`src/rtl/mem_bank.sv`:
```
// rtl/mem_bank.sv - single-port word memory with registered read data and range-error flag
// Storage is initialized to i*10 on reset; out-of-range accesses read as 0 and never write.
module mem_bank #(
  parameter int DATA_W = 32,
  parameter int ADDR_W = 8,
  parameter int DEPTH  = 64
) (
  input  logic              clk,
  input  logic              rst_n,
  input  logic              memread,
  input  logic              memwrite,
  input  logic [ADDR_W-1:0] address,
  input  logic [DATA_W-1:0] writedata,
  output logic [DATA_W-1:0] readdata,
  output logic              addr_err
);

  localparam int IDX_W = (DEPTH > 1) ? $clog2(DEPTH) : 1;

  logic [DATA_W-1:0] mem_q [DEPTH];
  logic [DATA_W-1:0] readdata_q, readdata_d;
  logic              addr_err_q, addr_err_d;
  logic              in_range;
  logic [IDX_W-1:0]  idx;

  // Full-width compare so that addresses past DEPTH never alias onto low entries.
  assign in_range = (32'(address) < 32'(DEPTH));
  assign idx      = IDX_W'(address);

  always_comb begin
    readdata_d = readdata_q;
    addr_err_d = addr_err_q;
    if (memread) begin
      readdata_d = in_range ? mem_q[idx] : '0;
    end
    if (memread || memwrite) begin
      addr_err_d = !in_range;
    end
  end

  // Read data is taken from mem_q before this edge's write lands: read-before-write.
  always_ff @(posedge clk or negedge rst_n) begin
    if (!rst_n) begin
      for (int i = 0; i < DEPTH; i++) begin
        mem_q[i] <= DATA_W'(i * 10);
      end
    end else if (memwrite && in_range) begin
      mem_q[idx] <= writedata;
    end
  end

  always_ff @(posedge clk or negedge rst_n) begin
    if (!rst_n) begin
      readdata_q <= '0;
      addr_err_q <= 1'b0;
    end else begin
      readdata_q <= readdata_d;
      addr_err_q <= addr_err_d;
    end
  end

  assign readdata = readdata_q;
  assign addr_err = addr_err_q;

endmodule

```
`config.mk`:
```
export PLATFORM = asap7
export DESIGN_NAME = mem_bank
export DESIGN_NICKNAME = d
export VERILOG_FILES = /design/src/rtl/mem_bank.sv
export SDC_FILE = /design/constraint.sdc
export NUM_CORES = 2
export LEC_CHECK = 0
export ABC_CLOCK_PERIOD_IN_PS = 390
export BUFFER_PORTS_ARGS = -buffer_cell BUFx2_ASAP7_75t_R
export CELL_PAD_IN_SITES_DETAIL_PLACEMENT = 2
export CELL_PAD_IN_SITES_GLOBAL_PLACEMENT = 2
export CORE_UTILIZATION = 49
export CORNER = BC
export CTS_CLUSTER_SIZE = 25
export DETAILED_ROUTE_END_ITERATION = 10
export HOLD_SLACK_MARGIN = 8.0
export PLACE_DENSITY = 0.95
export SYNTH_ARGS = -nofsm -noshare
export SYNTH_HDL_FRONTEND = slang
export SYNTH_SLANG_ARGS = --single-unit
```
`constraint.sdc`:
```
# times in ps, capacitances in fF
create_clock -name clk -period 390 [get_ports clk]
set_input_delay 78 -clock clk [delete_from_list [all_inputs] [get_ports clk]]
set_output_delay 78 -clock clk [all_outputs]
set_load 2 [all_outputs]
```
==> flow_metrics.env <==
export IMPL_grt_pass1_wl_mm=89.5
export IMPL_synth_area_leader_cell="DFFASRHQNx1"
export IMPL_cts_root_buffer="BUFx16f"
export IMPL_wirelength_m2_mm=16.0
export IMPL_finalNetCount=11884
export IMPL_multi_input_area_um2=611
export IMPL_synthAdderAreaFrac_pct=0
export IMPL_end_kind="flip-flop"
export IMPL_core_um2=3080
export IMPL_cts_tree="done"
export IMPL_grt_pass1_vias=111706
export IMPL_wire_per_inst_um=5.27
export IMPL_m4_length_mm=13.1
export IMPL_ys_seq_elements=2081
export IMPL_slew_violations=0
export IMPL_cts_clk_slew_worst_paths_ps=15
export IMPL_viasPerCell=10.1
export IMPL_vias=127090
export IMPL_synth_simple_area_share_pct=14.6
export IMPL_diodes=0
export IMPL_leakage_nw=858
export IMPL_status="completed"
export IMPL_dr_pass1_iters=6
export IMPL_fillCellCount=18092
export IMPL_die_x_um=57.7
export IMPL_wl_m3_mm=33.2
export IMPL_port_buffers=76
export IMPL_finalCritPeriodShare_pct=84.2
export IMPL_relSlewSlack_pct=3.44
export IMPL_start_util_pct=49.3
export IMPL_cp_data_required_time_ps=479
export IMPL_postRouteAntennaNets=0
export IMPL_drtIter0Drc=4658
export IMPL_wirelength_mm=66.2
export IMPL_cts_resized=0
export IMPL_netlist_area_um2=1520
export IMPL_hp_class="in2async"
export IMPL_setup_viol=0
export IMPL_syn_area_per_cell_um2=0.151
export IMPL_cp_cell_sequence="BUFx6f > INVx3 > AND2x2 > BUFx6f > AO32x1 > AO221x1 > AO22x1 > OR4x1 > AO22x1"
export IMPL_synth_top_area_share_pct=52.0
export IMPL_gp_congestion=0.613
export IMPL_io_pins=77
export IMPL_drive_gt1_share_pct=11.4
export IMPL_post_route_cell_area_um2=1680
export IMPL_ys_flop_type="DFFASRHQNx1"
export IMPL_yosysWarnings=1
export IMPL_worstSetupStartpointType="input port"
export IMPL_cts_sinks=2081
export IMPL_fin_crit_ps=328
export IMPL_cts_made_buffers=113
export IMPL_rsz0062_at_grt="false"
export IMPL_crit_arrival_ps=418
export IMPL_clk_latency_ps=108
export IMPL_synthXorXnorAreaFrac_pct=0
export IMPL_critPathKind="in2reg"
export IMPL_synthArstFlopShare_pct=100
export IMPL_power_per_cell_area_nw_per_um2=11800
export IMPL_placed_area_um2=1620
export IMPL_grt_overflow_total=0
export IMPL_finClkSkew_ps=13.2
export IMPL_num_rows=205
export IMPL_hpwl_mm=36.2
export IMPL_hold_viol_final=0
export IMPL_h_tree_depth=3
export IMPL_cap_violations=0
export IMPL_dieArea_um2=3320
export IMPL_synth_comb_area_leader="compound AO/OA/AOI/OAI gates"
export IMPL_grt_max_degree=122
export IMPL_synth_distinct_cells=33
export IMPL_yosysSeqAreaShare_pct=52.0
export IMPL_critical_path_max_stage_delay_ps=53
export IMPL_worst_slew_pin_slew_ps=309
export IMPL_grtUsageTotal_pct=22.9
export IMPL_seq_area_um2=789
export IMPL_max_clock_freq_ghz=3.05
export IMPL_critPathMaxFanout=30
export IMPL_synthToLayoutAreaGrowth_pct=10.8
export IMPL_total_power_mw=19.9
export IMPL_drcViolationCount=0
export IMPL_ir_drop_v=0.00716
export IMPL_die_h_um=57.7
export IMPL_synth_cells=10021
export IMPL_critical_path_slowest_cell="AO32x1"
export IMPL_synth_compound_area_share_pct=25.6
export IMPL_synth_area_leaders="DFFASRHQNx1, AO21x1, NOR2x1"
export IMPL_clockBufferDepth=4
[cell usage after synthesis (all sizes together) (5+ instances only)]
| cell | n |
|---|---|
| OAI21 | 78 |
| OA211 | 17 |
| AO32 | 16 |
| AO221 | 606 |
| NOR2 | 1988 |
| OA22 | 17 |
| OA222 | 6 |
| AO21 | 2054 |
| OA33 | 5 |
| AOI22 | 11 |
| AO222 | 30 |
| OR4 | 30 |
| INV | 841 |
| AND4 | 7 |
| AND3 | 67 |
| OR3 | 21 |
| OAI22 | 496 |
| OA21 | 35 |
| AO22 | 140 |
| OR2 | 80 |
| AND2 | 251 |
| NAND2 | 85 |
| BUF | 1051 |
| DFFASRHQN | 2081 |
[layer usage]
metal,share of wire (%),global-route usage [%],vias to the layer above
M7,0.0060,0,-
M6,0.11,0,4
M5,5.8,7.87,84
M4,20,11.1,2811
M3,50,49.0,17737
M2,24,44.7,70901
M1,-,-,35553
[power by group]
group          total [mW]  switching [mW]  internal (mW)  leakage [nW]
sequential           8.72           0.687           8.03           267
combinational        3.38            1.98           1.40           528
clock                7.80            3.23           4.57          62.7
total                19.9            5.89           14.0           858
[path summary, 6_finish.rpt]
kind,startpoint,end,slack [ps],cells past startpoint
worst max-delay path,address[1],readdata[5],62,9
worst min-delay path,rst_n,mem_q[1891],24,2
worst max register to register,mem_q[1495],readdata[23],161,7
worst min register to register,mem_q[1405],mem_q[1405],49,2
max in group asynchronous,rst_n,mem_q[884],190,5
min in group clk,writedata[3],mem_q[99],26,2
[kinds of logic after synthesis]
family                 after synthesis
other                                1
AO/OA/AOI/OAI                     3518
flip-flops                        2081
buffers and inverters             1892
AND/OR/NAND/NOR                   2529
[placed cells by master, fill, tap and decap left out, drive strengths merged, types with 80 or more instances in the layout]
master,instances
AND2,251
AO21,2054
AO22,140
AO221,606
BUF,844
DFFASRHQN,2081
INV,873
NAND2,85
NOR2,1988
OAI22,496
OR2,80
TIEHI,2081
[flip-flops by register name, summed over array words and instances (netlist names)]
register and count:
addr_err 1, mem_q 2048, readdata 32
[stage by stage]
stage | hold slack, ps | TNS (ps) | instances | setup slack (ps) | util (%)
after detailed placement | 47.9 | 0 | 12319 | 0.575 | 52.5
final | 23.6 | 0 | 12548 | 61.6 | 54.6
after floorplan | 37.3 | 0 | 12101 | 101 | -
after global routing | 19.4 | 0 | 12548 | 76.3 | 54.6
after CTS | 8.43 | 0 | 12548 | 91.5 | 54.6
after global placement | 47.5 | -0.586 | 12319 | -0.586 | 52.5
[cell type report]
type | instances | share of cell area (%)
flip-flops and latches | 2081 | 46.9
multi-input cells | 6047 | 36.3
tie cells | 2081 | 5.41
repair buffers | 675 | 4.34
clock buffers | 169 | 3.51
inverters | 841 | 2.19
well taps | 617 | 1.07
clock inverters | 37 | 0.261
[critical path: cells and delay by family]
family / cells / cell delay [ps]
buf+inv: 3 / 66
simple gates: 2 / 73
compound gates: 4 / 134
[what timing repair did]
action	in CTS	in global routing
hold buffers	23	0
endpoints found under the hold margin	84	0
setup buffers	0	0
Power figures use the tool's default switching activity.
